$ cat src/rtl/rf_writeback_arbiter.sv
// Write-side front end of the register file: merges the unstallable ALU result stream
// and buffered memory/load results onto the single rf_we/rf_a3/rf_wd3 write port.
module rf_writeback_arbiter #(
   parameter int DATA_W       = 32,
   parameter int ADDR_W       = 5,
   parameter int DEPTH        = 2,
   parameter int STARVE_LIMIT = 4
) (
   input  logic                     clk,
   input  logic                     rst,
   input  logic                     alu_valid,
   input  logic [ADDR_W-1:0]        alu_rd,
   input  logic [DATA_W-1:0]        alu_wd,
   input  logic                     mem_valid,
   output logic                     mem_ready,
   input  logic [ADDR_W-1:0]        mem_rd,
   input  logic [DATA_W-1:0]        mem_wd,
   output logic                     rf_we,
   output logic [ADDR_W-1:0]        rf_a3,
   output logic [DATA_W-1:0]        rf_wd3,
   output logic                     alu_stall,
   output logic [$clog2(DEPTH):0]   fifo_count,
   output logic                     err_drop
);
   localparam int PW = $clog2(DEPTH);
   localparam int CW = $clog2(DEPTH) + 1;
   localparam int SW = $clog2(STARVE_LIMIT + 1);
   localparam logic [CW-1:0] DEPTH_C = CW'(DEPTH);
   localparam logic [SW-1:0] LIMIT_C = SW'(STARVE_LIMIT);

   logic [ADDR_W-1:0] fifo_rd_q [DEPTH];
   logic [ADDR_W-1:0] fifo_rd_d [DEPTH];
   logic [DATA_W-1:0] fifo_wd_q [DEPTH];
   logic [DATA_W-1:0] fifo_wd_d [DEPTH];
   logic [PW-1:0]     wr_ptr_q, wr_ptr_d, rd_ptr_q, rd_ptr_d;
   logic [CW-1:0]     count_q, count_d;
   logic [SW-1:0]     starve_q, starve_d;
   logic              stall_q, stall_d;
   logic              err_q, err_d;
   logic              we_q, we_d;
   logic [ADDR_W-1:0] a3_q, a3_d;
   logic [DATA_W-1:0] wd3_q, wd3_d;

   logic              fifo_ne, mem_xfer, enq, deq;
   logic              grant_fifo, grant_alu, grant_byp, grant_any;
   logic [ADDR_W-1:0] sel_rd;
   logic [DATA_W-1:0] sel_wd;

   // Memory handshake: a result moves when mem_valid and mem_ready are both high at a
   // posedge; the producer holds mem_valid/mem_rd/mem_wd stable until that happens.
   assign mem_ready = !rst && (count_q < DEPTH_C);
   assign mem_xfer  = mem_valid && mem_ready;
   assign fifo_ne   = (count_q != '0);

   always_comb begin
      grant_fifo = 1'b0;
      grant_alu  = 1'b0;
      grant_byp  = 1'b0;
      // A stalled cycle always has a buffered entry, so the ALU can never win it.
      if (stall_q && fifo_ne)          grant_fifo = 1'b1;
      else if (alu_valid && !stall_q)  grant_alu  = 1'b1;
      else if (fifo_ne)                grant_fifo = 1'b1;
      else if (mem_xfer)               grant_byp  = 1'b1;
      grant_any = grant_fifo || grant_alu || grant_byp;
      enq = mem_xfer && !grant_byp;
      deq = grant_fifo;

      sel_rd = mem_rd;
      sel_wd = mem_wd;
      if (grant_fifo) begin
         sel_rd = fifo_rd_q[rd_ptr_q];
         sel_wd = fifo_wd_q[rd_ptr_q];
      end else if (grant_alu) begin
         sel_rd = alu_rd;
         sel_wd = alu_wd;
      end
   end

   always_comb begin
      fifo_rd_d = fifo_rd_q;
      fifo_wd_d = fifo_wd_q;
      wr_ptr_d  = wr_ptr_q;
      rd_ptr_d  = rd_ptr_q;
      count_d   = count_q;
      if (enq) begin
         fifo_rd_d[wr_ptr_q] = mem_rd;
         fifo_wd_d[wr_ptr_q] = mem_wd;
         wr_ptr_d = wr_ptr_q + PW'(1);
      end
      if (deq) rd_ptr_d = rd_ptr_q + PW'(1);
      case ({enq, deq})
         2'b10:   count_d = count_q + CW'(1);
         2'b01:   count_d = count_q - CW'(1);
         default: count_d = count_q;
      endcase

      starve_d = starve_q;
      if (!fifo_ne || deq)          starve_d = '0;
      else if (starve_q != LIMIT_C) starve_d = starve_q + SW'(1);
      stall_d = (starve_d == LIMIT_C);
      err_d   = err_q || (alu_valid && stall_q);

      we_d  = grant_any && (sel_rd != '0);
      a3_d  = grant_any ? sel_rd : a3_q;
      wd3_d = grant_any ? sel_wd : wd3_q;
   end

   always_ff @(posedge clk) begin
      if (rst) begin
         for (int i = 0; i < DEPTH; i++) begin
            fifo_rd_q[i] <= '0;
            fifo_wd_q[i] <= '0;
         end
         wr_ptr_q <= '0;
         rd_ptr_q <= '0;
         count_q  <= '0;
         starve_q <= '0;
         stall_q  <= 1'b0;
         err_q    <= 1'b0;
         we_q     <= 1'b0;
         a3_q     <= '0;
         wd3_q    <= '0;
      end else begin
         fifo_rd_q <= fifo_rd_d;
         fifo_wd_q <= fifo_wd_d;
         wr_ptr_q  <= wr_ptr_d;
         rd_ptr_q  <= rd_ptr_d;
         count_q   <= count_d;
         starve_q  <= starve_d;
         stall_q   <= stall_d;
         err_q     <= err_d;
         we_q      <= we_d;
         a3_q      <= a3_d;
         wd3_q     <= wd3_d;
      end
   end

   assign rf_we      = we_q;
   assign rf_a3      = a3_q;
   assign rf_wd3     = wd3_q;
   assign alu_stall  = stall_q;
   assign fifo_count = count_q;
   assign err_drop   = err_q;
endmodule

$ cat config.mk
export PLATFORM = ihp-sg13g2
export DESIGN_NAME = rf_writeback_arbiter
export DESIGN_NICKNAME = d
export VERILOG_FILES = /design/src/rtl/rf_writeback_arbiter.sv
export SDC_FILE = /design/constraint.sdc
export NUM_CORES = 1
export LEC_CHECK = 0
export ABC_AREA = 1
export BUFFER_PORTS_ARGS = -buffer_cell sg13g2_buf_2
export CORE_ASPECT_RATIO = 1.4
export CORE_MARGIN = 30
export CORE_UTILIZATION = 50
export DETAILED_ROUTE_END_ITERATION = 6
export PLACE_DENSITY = 0.78
export RECOVER_POWER = 100
export SKIP_LAST_GASP = 1
export SYNTH_ARGS = -nofsm -noshare
export SYNTH_HDL_FRONTEND = slang
export SYNTH_SLANG_ARGS = --single-unit
$ cat constraint.sdc
create_clock -name clk -period 1.55 [get_ports clk]
set_input_delay 0.0775 -clock clk [delete_from_list [all_inputs] [get_ports clk]]
set_output_delay 0.0775 -clock clk [all_outputs]
set_load 0.05 [all_outputs]
$ cat ihp-sg13g2_excerpts/config.mk
# Some lines of ihp-sg13g2/config.mk
# The design's config.mk overrides what is set with ?=.
export DONT_USE_CELLS += \
sg13g2_lgcp_1 \
sg13g2_sighold \
sg13g2_slgcp_1 \
sg13g2_dfrbp_2
export MIN_ROUTING_LAYER    ?= Metal2
export MAX_ROUTING_LAYER    ?= Metal5
$ cat ihp-sg13g2_excerpts/tech.lef
# Some lines of ihp-sg13g2/lef/sg13g2_tech.lef
LAYER Metal1
  TYPE ROUTING ;
  DIRECTION HORIZONTAL ;
  PITCH 0.42 ;
  WIDTH 0.16 ;
END Metal1
LAYER Metal2
  TYPE ROUTING ;
  DIRECTION VERTICAL ;
  PITCH 0.48 ;
  WIDTH 0.20 ;
END Metal2
LAYER Metal3
  TYPE ROUTING ;
  DIRECTION HORIZONTAL ;
  PITCH 0.42 ;
  WIDTH 0.20 ;
END Metal3
LAYER Metal4
  TYPE ROUTING ;
  DIRECTION VERTICAL ;
  PITCH 0.48 ;
  WIDTH 0.20 ;
END Metal4
LAYER Metal5
  TYPE ROUTING ;
  DIRECTION HORIZONTAL ;
  PITCH 0.42 ;
  WIDTH 0.20 ;
END Metal5
# Some lines of ihp-sg13g2/lef/sg13g2_stdcell.lef
SITE CoreSite
  CLASS CORE ;
  SIZE 0.48 BY 3.78 ;
END CoreSite
$ cat ihp-sg13g2_excerpts/setRC.tcl
# Some lines of ihp-sg13g2/setRC.tcl
# Resistance in kohm and capacitance in pF, per um of wire. Final timing uses extracted values instead.
set_layer_rc -layer Metal2 -resistance 2.53519E-03 -capacitance 1.69121E-04
set_layer_rc -layer Metal3 -resistance 1.54329E-03 -capacitance 1.82832E-04
set_layer_rc -layer Metal4 -resistance 6.31424E-04 -capacitance 1.66454E-04
set_layer_rc -layer Metal5 -resistance 6.84051E-04 -capacitance 8.57431E-05
set_wire_rc -signal -resistance 2.07259E-03 -capacitance 1.73072E-04
set_wire_rc -clock -resistance 2.48603E-03 -capacitance 1.44812E-04
$ cat ihp-sg13g2_excerpts/cells.lib
/* Parts of the Liberty data used for synthesis and timing (excerpt, values as in the source).
   Cells: for some kinds of gate, the type with the most total area after synthesis of the first
   run. It also covers part of the worst setup path after layout of the first run. Some of that
   path's arcs have their delay table, with only the index points near the path's slews and loads.
   Where several tables fit an arc's edges, the slowest sets its delay; tables that set no delay on
   this path are left out. The other tables are samples, cut to their first index points. Other
   cells, attributes and tables are omitted. */
/* ihp-sg13g2/lib/sg13g2_stdcell_typ_1p20V_25C.lib */
library (sg13g2_stdcell_typ_1p20V_25C) {
  delay_model : table_lookup;
  capacitive_load_unit (1,pf);
  leakage_power_unit : "1pW";
  time_unit : "1ns";
  voltage_unit : "1V";
  input_threshold_pct_fall : 50;
  input_threshold_pct_rise : 50;
  nom_temperature : 25;
  nom_voltage : 1.2;
  output_threshold_pct_fall : 50;
  output_threshold_pct_rise : 50;
  slew_lower_threshold_pct_fall : 20;
  slew_lower_threshold_pct_rise : 20;
  slew_upper_threshold_pct_fall : 80;
  slew_upper_threshold_pct_rise : 80;
  operating_conditions (sg13g2_stdcell_typ_1p20V_25C) {
    process : 1;
    temperature : 25;
    voltage : 1.2;
  }
  lu_table_template (TIMING_DELAY_7x7ds1) {
    variable_1 : input_net_transition;
    variable_2 : total_output_net_capacitance;
  }
  power_lut_template (passive_POWER_7x1ds1) {
    variable_1 : input_transition_time;
  }
  cell (sg13g2_a21oi_1) {
    area : 9.072;
    cell_leakage_power : 114.477;
    pin (Y) {
      direction : "output";
      function : "!((A1*A2)+B1)";
    }
    pin (A1) {
      direction : "input";
      capacitance : 0.00301392;
      rise_capacitance : 0.00298592;
      fall_capacitance : 0.00304192;
    }
    pin (A2) {
      direction : "input";
      capacitance : 0.00304949;
      rise_capacitance : 0.00309582;
      fall_capacitance : 0.00300316;
    }
    pin (B1) {
      direction : "input";
      capacitance : 0.00287829;
      rise_capacitance : 0.0029488;
      fall_capacitance : 0.00280779;
    }
  }
  cell (sg13g2_a22oi_1) {
    area : 10.8486;
    pin (Y) {
      direction : "output";
      function : "!((A1*A2)+(B1*B2))";
      timing () {
        related_pin : "A2";
        timing_sense : negative_unate;
        timing_type : combinational;
        when : "(A1 * B1)";
        cell_fall (TIMING_DELAY_7x7ds1) {
          index_1 ("0.174, 0.3294");
          index_2 ("0.001, 0.0234");
          values ( \
            "0.0991092, 0.213344", \
            "0.128457, 0.267354" \
          );
        }
      }
    }
    pin (A1) {
      direction : "input";
      capacitance : 0.00310361;
      rise_capacitance : 0.00308057;
      fall_capacitance : 0.00312665;
    }
    pin (A2) {
      direction : "input";
      capacitance : 0.00309569;
      rise_capacitance : 0.00314706;
      fall_capacitance : 0.00304433;
    }
    pin (B1) {
      direction : "input";
      capacitance : 0.00303787;
      rise_capacitance : 0.00317505;
      fall_capacitance : 0.0029007;
    }
    pin (B2) {
      direction : "input";
      capacitance : 0.00301539;
      rise_capacitance : 0.00307879;
      fall_capacitance : 0.002952;
    }
  }
  cell (sg13g2_buf_1) {
    area : 7.2576;
    pin (X) {
      direction : "output";
      function : "A";
      timing () {
        related_pin : "A";
        timing_sense : positive_unate;
        timing_type : combinational;
        cell_rise (TIMING_DELAY_7x7ds1) {
          index_1 ("0.0966, 0.174, 0.3294");
          index_2 ("0.039, 0.0648");
          values ( \
            "0.192875, 0.26469", \
            "0.214343, 0.286279", \
            "0.246186, 0.317797" \
          );
        }
      }
    }
    pin (A) {
      direction : "input";
      capacitance : 0.00226339;
      rise_capacitance : 0.00229273;
      fall_capacitance : 0.00223405;
    }
  }
  cell (sg13g2_dfrbpq_1) {
    area : 48.9888;
    cell_leakage_power : 510.516;
    pin (Q) {
      direction : "output";
      function : "IQ";
    }
    pin (CLK) {
      direction : "input";
      capacitance : 0.00276968;
      rise_capacitance : 0.00296935;
      fall_capacitance : 0.00253673;
      internal_power () {
        rise_power (passive_POWER_7x1ds1) {
          index_1 ("0.0186, 0.0966, 0.174");
          values ( \
            "0.0110468, 0.0106605, 0.0106869" \
          );
        }
      }
    }
    pin (D) {
      direction : "input";
      capacitance : 0.00141962;
      rise_capacitance : 0.00140953;
      fall_capacitance : 0.00142972;
    }
    pin (RESET_B) {
      direction : "input";
      capacitance : 0.00508666;
      rise_capacitance : 0.00509659;
      fall_capacitance : 0.00507838;
    }
    ff (IQ,IQN) {
      clear : "RESET_B'";
      clocked_on : "CLK";
      next_state : "D";
    }
  }
  cell (sg13g2_inv_1) {
    area : 5.4432;
    cell_leakage_power : 63.0032;
    pin (Y) {
      direction : "output";
      function : "!(A)";
    }
    pin (A) {
      direction : "input";
      capacitance : 0.00286745;
      rise_capacitance : 0.0029192;
      fall_capacitance : 0.00281571;
    }
  }
  cell (sg13g2_nand2_1) {
    area : 7.2576;
    cell_leakage_power : 81.2456;
    pin (Y) {
      direction : "output";
      function : "!(A*B)";
    }
    pin (A) {
      direction : "input";
      capacitance : 0.00288593;
      rise_capacitance : 0.00292764;
      fall_capacitance : 0.00284422;
    }
    pin (B) {
      direction : "input";
      capacitance : 0.00297812;
      rise_capacitance : 0.00309603;
      fall_capacitance : 0.0028602;
    }
  }
  cell (sg13g2_nor2_1) {
    area : 7.2576;
    pin (Y) {
      direction : "output";
      function : "!(A+B)";
      timing () {
        related_pin : "A";
        timing_sense : negative_unate;
        timing_type : combinational;
        cell_rise (TIMING_DELAY_7x7ds1) {
          index_1 ("0.0186, 0.0966, 0.174");
          index_2 ("0.001, 0.0234");
          values ( \
            "0.0419479, 0.172917", \
            "0.0656106, 0.20404", \
            "0.078468, 0.231196" \
          );
        }
      }
    }
    pin (A) {
      direction : "input";
      capacitance : 0.00304068;
      rise_capacitance : 0.00301218;
      fall_capacitance : 0.00306918;
    }
    pin (B) {
      direction : "input";
      capacitance : 0.00291906;
      rise_capacitance : 0.00299277;
      fall_capacitance : 0.00284534;
    }
  }
  cell (sg13g2_o21ai_1) {
    area : 9.072;
    cell_leakage_power : 126.64;
    pin (Y) {
      direction : "output";
      function : "!((A1+A2)*B1)";
      timing () {
        related_pin : "A2";
        timing_sense : negative_unate;
        timing_type : combinational;
        cell_fall (TIMING_DELAY_7x7ds1) {
          index_1 ("0.0966, 0.174");
          index_2 ("0.001, 0.0234, 0.039");
          values ( \
            "0.0625656, 0.168741, 0.233757", \
            "0.0752713, 0.197652, 0.26575" \
          );
        }
      }
    }
    pin (A1) {
      direction : "input";
      capacitance : 0.00337155;
      rise_capacitance : 0.00346418;
      fall_capacitance : 0.00327892;
    }
    pin (A2) {
      direction : "input";
      capacitance : 0.0033406;
      rise_capacitance : 0.00352754;
      fall_capacitance : 0.00315366;
    }
    pin (B1) {
      direction : "input";
      capacitance : 0.00320963;
      rise_capacitance : 0.00329962;
      fall_capacitance : 0.00311964;
    }
  }
}
### Cells and area after synthesis of the first run, for the excerpt's cell types

Cells by type:

| cell type | number | area (um^2) |
|---|---|---|
| dfrbpq_1 | 121 | 5927.6 |
| o21ai_1 | 169 | 1533.2 |
| inv_1 | 126 | 685.8 |
| a21oi_1 | 58 | 526.2 |
| nand2_1 | 69 | 500.8 |
| a22oi_1 | 33 | 358.0 |
| nor2_1 | 38 | 275.8 |
| buf_1 | 15 | 108.9 |
| types not in the excerpt (18) | 100 | 1239.2 |
| total | 729 | 11155.5 |

### Worst setup path after layout of the first run, arc by arc

Extracted parasitics: loads include the wires, and delays are computed at the effective capacitance, not at the whole load.

| launch | value |
|---|---|
| kind | register -> register |
| clock arrival at the launching flip-flop | 0.3627 ns |

Arcs:

| cell type | pins | edges | wire delay to the input (ns) | input slew (ns) | load capacitance (pF) | arc delay (ns) | arrival at the output (ns) |
|---|---|---|---|---|---|---|---|
| dfrbpq_1 | CLK->Q | rise->fall | 0.0000 | 0.0232 | 0.0166 | 0.1944 | 0.5572 |
| nor2_1 | A->Y | fall->rise | 0.0003 | 0.0588 | 0.0124 | 0.1228 | 0.6803 |
| buf_1 | A->X | rise->rise | 0.0001 | 0.1188 | 0.0410 | 0.2041 | 0.8845 |
| buf_1 | A->X | rise->rise | 0.0008 | 0.1723 | 0.0488 | 0.2402 | 1.1256 |
| buf_1 | A->X | rise->rise | 0.0017 | 0.2040 | 0.0442 | 0.2341 | 1.3614 |
| a22oi_1 | A2->Y | rise->fall | 0.0013 | 0.1854 | 0.0047 | 0.1206 | 1.4832 |
| o21ai_1 | B1->Y | fall->rise | 0.0000 | 0.0716 | 0.0140 | 0.0952 | 1.5784 |
| o21ai_1 | A2->Y | rise->fall | 0.0003 | 0.1693 | 0.0024 | 0.0819 | 1.6606 |

| end of the path | value |
|---|---|
| arrival | 1.6606 ns |
| required time | 1.7908 ns |
| slack | 0.1301 ns |

==> impl_metrics.ini, run 1 <==
[pwr]
fin_total_pwr_uw = 9910
power.density_mw_per_mm2 = 638
swShare_pct = 20.0
p_seq_share_pct = 46.2
power_frac_clock_pct = 43.2
power.switching_uw = 1980
p_comb_share_pct = 10.6
max-vdd-ir-drop_uv = 32600
power.internal_uw = 7930
leakagePower_uw = 0.510

[timing]
relSlewSlack_pct = 90.3
fin_skew_ns = 0.00949
drv_fanout = 1
worst_pin_slew_ns = 0.244
max_freq_mhz = 704
hold_violations = 0
rsz0062_at_grt = no
fin_tns_setup_ns = 0
hold_ws_ns = 0.0159
min_period_ns = 1.42
finalCritPeriodShare_pct = 91.6
finalMaxSlewViolations = 0
setup_viol = 0

[synthesis]
seq_area_frac_synth_pct = 53.1
ys_types = 26
postSynthCellCount = 729
synth.avg_cell_area_um2 = 15.3
ys_seq_elements = 121
synth_warnings = 1
syn_area_mm2 = 0.0112

[setup_path]
start_kind = flop
crit_required_ns = 1.79
cp-end-kind = flop
path_max_fanout = 8
critPathKind = reg2reg
crit_arrival_ns = 1.66

[route]
viasPerCell = 5.34
drc = 0
wirelength_metal2_um = 14800
wl_metal4_um = 1150
num_vias = 5949
dr.first_iter.drc_count = 401
wire_per_inst_um = 24.0
drtAntennaViolNets = 0
finalWirelength_um = 26700
dr.pass1.iters = 4
dr_wl_metal3_um = 10700

[floorplan]
start_util_pct = 51.0
coreArea_mm2 = 0.0219
dieWidth_um = 186
die-area_mm2 = 0.0441
ioPinCount = 121
taps = 0
rows = 46
die_h_um = 237

[cts]
clk_latency_ns = 0.37
clkSinkCount = 121
clk_path_buf_depth = 3
cts_tree = built
numCtsBuffers = 49
cts.clk_slew.worst_paths_ns = 0.02
htree_levels = 5
root_buffer = buf_8

[cells_and_area]
diodes = 0
nets = 1188
drive_gt1_share_pct = 14.6
utilization_pct = 71.0
syn2layout_area_growth_pct = 39.2
final_cell_area_mm2 = 0.0155

[flow_run]
cap_violations = 0

[global_routing]
grt_pass1_vias = 5942
grtUsageTotal_pct = 8.16
grt_start_max_net_pins = 17
grt-ovfl-total = 0
antenna_found_initial = 0
grt_pass1_wl_um = 40300

[status]
status = finished with violations
violations = fanout limit

[placed_design]
io_buffers = 120
gp_congestion = 0.521
postPlaceCellArea_mm2 = 0.0131
hpwlAfterDp_um = 19800

[worst_hold_path]
hp-class = in2reg
## registers in the layout (all words and copies together) (netlist names), 2 cells and up
name	cells
starve_q	3
fifo_rd_q	10
fifo_count	2
rf_a3	5
rf_wd3	32
fifo_wd_q	64
## layer usage
metal	GRT usage, %	up-vias	share of wire (%)
Metal1	-	3129	-
Metal2	22.0	2624	56
Metal3	11.6	194	40
Metal4	0.172	2	4.3
Metal5	0	-	0.067
## cell usage after synthesis, drive strengths merged
master | count | area (um2)
a21o | 1 | 12.7
a21oi | 76 | 787
a22oi | 33 | 358
buf | 50 | 619
dfrbpq | 121 | 5930
inv | 130 | 726
nand2 | 73 | 544
nand2b | 3 | 32.7
nand3 | 20 | 181
nor2 | 42 | 319
nor2b | 4 | 36.3
nor3 | 3 | 27.2
o21ai | 169 | 1530
tiehi | 1 | 7.26
xnor2 | 2 | 29.0
xor2 | 1 | 14.5
## area by class of cell
class                           instances  area, um2
Clock buffer                           49       1500
Timing Repair Buffer                  260       2610
Tie cell                              121        878
Inverter                              130        726
Clock inverter                          7       38.1
Sequential cell                       121       5930
Fill cell                            1044       6330
Multi-Input combinational cell        427       3860
## per-stage QoR
step	setup slack (ns)	cells
2_1_floorplan	0.200	849
3_3_place_gp	0.120	997
3_5_place_dp	0.0267	997
4_1_cts	0.000968	1113
5_1_grt	0.0224	1115
6_report	0.130	1115
## repair_timing
item / in CTS / in global routing
gates resized for setup: 0 / 2
hold buffers: 60 / 1
setup buffers: 0 / 1
setup endpoints to repair: 0 / 13
endpoints found under the hold margin: 98 / 1
## worst max-delay path, stage by stage (launching register included)
cell and delay [ns]:
dfrbpq_1 0.19, nor2_1 0.12, buf_1 0.20, buf_1 0.24, buf_1 0.23, a22oi_1 0.12, o21ai_1 0.10, o21ai_1 0.08
## final timing paths
check	to	cells after the start	slack [ns]	start
worst max-delay path	rf_wd3[25]	7	0.13	alu_stall
worst min-delay path	rf_wd3[22]	5	0.02	alu_wd[22]
worst max register to register	rf_wd3[25]	7	0.13	alu_stall
worst min register to register	rf_a3[2]	2	0.28	rf_a3[2]
## cells by family (layout without fill, tap and decap cells)
logic type             count (synthesis)  after routing  share of synthesized area [%]
AO/OA/AOI/OAI                        279            279                           24.1
XOR/XNOR                               3              3                          0.390
buffers and inverters                180            446                           12.1
flip-flops                           121            121                           53.1
other                                  1            121                         0.0651
AND/OR/NAND/NOR                      145            145                           10.2
## cell usage in the layout, fill, tap and decap left out, drive strengths merged, types with 20 or more instances in the layout
| cell | n |
|---|---|
| a21oi | 76 |
| a22oi | 33 |
| buf | 248 |
| dfrbpq | 121 |
| dlygate4sd3 | 61 |
| inv | 137 |
| nand2 | 73 |
| nand3 | 20 |
| nor2 | 42 |
| o21ai | 169 |
| tiehi | 121 |
## power groups by stage
| stage | Sequential [uW] | Combinational [uW] | Clock (uW) |
|---|---|---|---|
| after floorplan | 4800 | 445 | 0 |
| after global placement | 4600 | 954 | 0 |
| after detailed placement | 4610 | 967 | 0 |
| after CTS | 4580 | 1070 | 4300 |
| after global routing | 4590 | 1150 | 4470 |
| final | 4580 | 1050 | 4280 |
Note: power is estimated with default switching activity, not from simulation.
==> run 2, diff against run 1 <==
--- a/config.mk
+++ b/config.mk
@@ -7,11 +7,13 @@
 export LEC_CHECK = 0
 export ABC_AREA = 1
 export BUFFER_PORTS_ARGS = -buffer_cell sg13g2_buf_2
+export CELL_PAD_IN_SITES_DETAIL_PLACEMENT = 1
+export CELL_PAD_IN_SITES_GLOBAL_PLACEMENT = 2
 export CORE_ASPECT_RATIO = 1.4
 export CORE_MARGIN = 30
-export CORE_UTILIZATION = 50
+export CORE_UTILIZATION = 39
 export DETAILED_ROUTE_END_ITERATION = 6
-export PLACE_DENSITY = 0.78
+export PLACE_DENSITY = 0.91
 export RECOVER_POWER = 100
 export SKIP_LAST_GASP = 1
 export SYNTH_ARGS = -nofsm -noshare
==> impl_metrics.ini, run 2 (synthesis gave the netlist of run 1 again) <==
[cells_and_area]
final_common_cell = o21ai_1
diodes = 0
nets = 1190
final_cells = 1117
regMostFlops = fifo_wd_q
largest_reg_flops = 64
register_area_mm2 = 0.00593
syn2layout_area_growth_pct = 39.6
multi_input_area_mm2 = 0.00387
drive_gt1_share_pct = 15.0
final_cell_area_mm2 = 0.0156
fill_cells = 1961
final_cell_mix = o21ai_1, inv_1, dfrbpq_1, tiehi, buf_1

[pwr]
p_comb_share_pct = 10.6
swShare_pct = 20.2
power.switching_uw = 2010
p_seq_share_pct = 46.1
power.density_mw_per_mm2 = 638
power_frac_clock_pct = 43.3
leakagePower_uw = 0.769
power.internal_uw = 7930
fin_total_pwr_uw = 9940
max-vdd-ir-drop_uv = 15500

[timing]
hold_violations = 0
setup_viol = 0
max_freq_mhz = 727
min_period_ns = 1.38
finalCritPeriodShare_pct = 88.8
drv_fanout = 1
fin_skew_ns = 0.00928
worst_pin_slew_ns = 0.248
relSlewSlack_pct = 90.1
finalMaxSlewViolations = 0
hold_ws_ns = 0.0143
rsz0062_at_grt = no
fin_tns_setup_ns = 0

[floorplan]
start_util_pct = 39.8
rows = 52
coreArea_mm2 = 0.0280
ioPinCount = 121
die-area_mm2 = 0.0528
taps = 0
die_h_um = 260
dieWidth_um = 203

[placed_design]
gp_congestion = 0.519
io_buffers = 120
hpwlAfterDp_um = 22000
dpl.cell_count = 1000
postPlaceCellArea_mm2 = 0.0131

[route]
num_vias = 5815
drc = 0
dr.pass1.iters = 4
viasPerCell = 5.21
dr.first_iter.drc_count = 308
finalWirelength_um = 28700
wire_per_inst_um = 25.7
drtAntennaViolNets = 0

[setup_path]
start_kind = input pin
worstPathCellList = dlygate4sd3_1 > buf_1 > nor2_1 > nand2_2 > buf_1 > nand2_2 > nand2_2 > inv_2 > buf_1 > nand3_1 > o21ai_1
crit_arrival_ns = 1.61
r2r-end = fifo_wd_q[7]
crit_end = rf_wd3[16]
slowest_stage = dlygate4sd3_1
crit_required_ns = 1.78
critPathMaxStageDelay_ns = 0.36
critPathLaunch = rst
reg2reg_slack_ns = 0.18
path_max_fanout = 8
cp-end-kind = flop
reg2reg_depth = 10
critPathKind = in2reg
worstReg2RegStart = fifo_count[0]

[global_routing]
grtUsageTotal_pct = 7.31
grt_start_max_net_pins = 17
grt-ovfl-total = 0
antenna_found_initial = 0
grt_pass1_wl_um = 44300
grt_pass1_vias = 6399

[worst_hold_path]
min_path_cells = 5
hp-class = in2reg

[cts]
numCtsBuffers = 49
clk_path_buf_depth = 3
htree_levels = 5
cts_tree = built
clkSinkCount = 121
clk_latency_ns = 0.37
root_buffer = buf_8
cts.clk_slew.worst_paths_ns = 0.02

[flow_run]
cap_violations = 0

[status]
violations = fanout limit
status = finished with violations
[run 2: metal layers]
metal,wire [um],vias up,track usage [%],part of all wire [%]
Metal3,11800,74,10.7,41
Metal2,16500,2605,19.5,57
Metal1,-,3136,-,-
Metal5,0,-,0,0
Metal4,457,0,0,1.6
[run 2: worst min-delay path by stage]
stage	from	endpoint	slack [ns]
after floorplan	mem_rd[1]	fifo_rd_q[1]	0.19
after global placement	rst	err_drop	0.27
after detailed placement	rst	fifo_count[0]	0.27
after CTS	alu_wd[12]	rf_wd3[12]	0.002
after global routing	alu_wd[30]	rf_wd3[30]	0.003
final	alu_wd[2]	rf_wd3[2]	0.01
[run 2: repair_timing]
| action | in CTS | in global routing |
|---|---|---|
| gates resized for setup | 0 | 3 |
| endpoints found under the hold margin | 98 | 0 |
| hold buffers | 60 | 0 |
| endpoints found under the setup margin | 0 | 48 |
| setup buffers | 0 | 1 |
[run 2: cell type report]
class | count | share of cell area (%)
Sequential cell | 121 | 38.1
Multi-Input combinational cell | 427 | 24.8
Timing Repair Buffer | 262 | 16.9
Clock buffer | 49 | 9.66
Tie cell | 121 | 5.64
Inverter | 130 | 4.66
Clock inverter | 7 | 0.245
[run 2: power by group through the flow]
| stage | sequential, uW | clock, uW | combinational (uW) |
|---|---|---|---|
| 2_1_floorplan | 4800 | 0 | 445 |
| 3_3_place_gp | 4620 | 0 | 979 |
| 3_5_place_dp | 4620 | 0 | 990 |
| 4_1_cts | 4590 | 4340 | 1090 |
| 5_1_grt | 4600 | 4490 | 1170 |
| 6_report | 4590 | 4300 | 1050 |
[run 2: stage by stage]
| step | worst slack, ns | utilization (%) |
|---|---|---|
| 2_1_floorplan | 0.200 | - |
| 3_3_place_gp | 0.118 | 46.9 |
| 3_5_place_dp | 0.0789 | 46.9 |
| 4_1_cts | 0.00634 | 55.9 |
| 5_1_grt | 0.0102 | 55.6 |
| 6_report | 0.174 | 55.6 |
[run 2: worst max-delay path: cells and delay by family]
family | cells | cell delay (ns)
simple gates | 5 | 0.56
compound gates | 1 | 0.05
buf+inv | 5 | 0.93
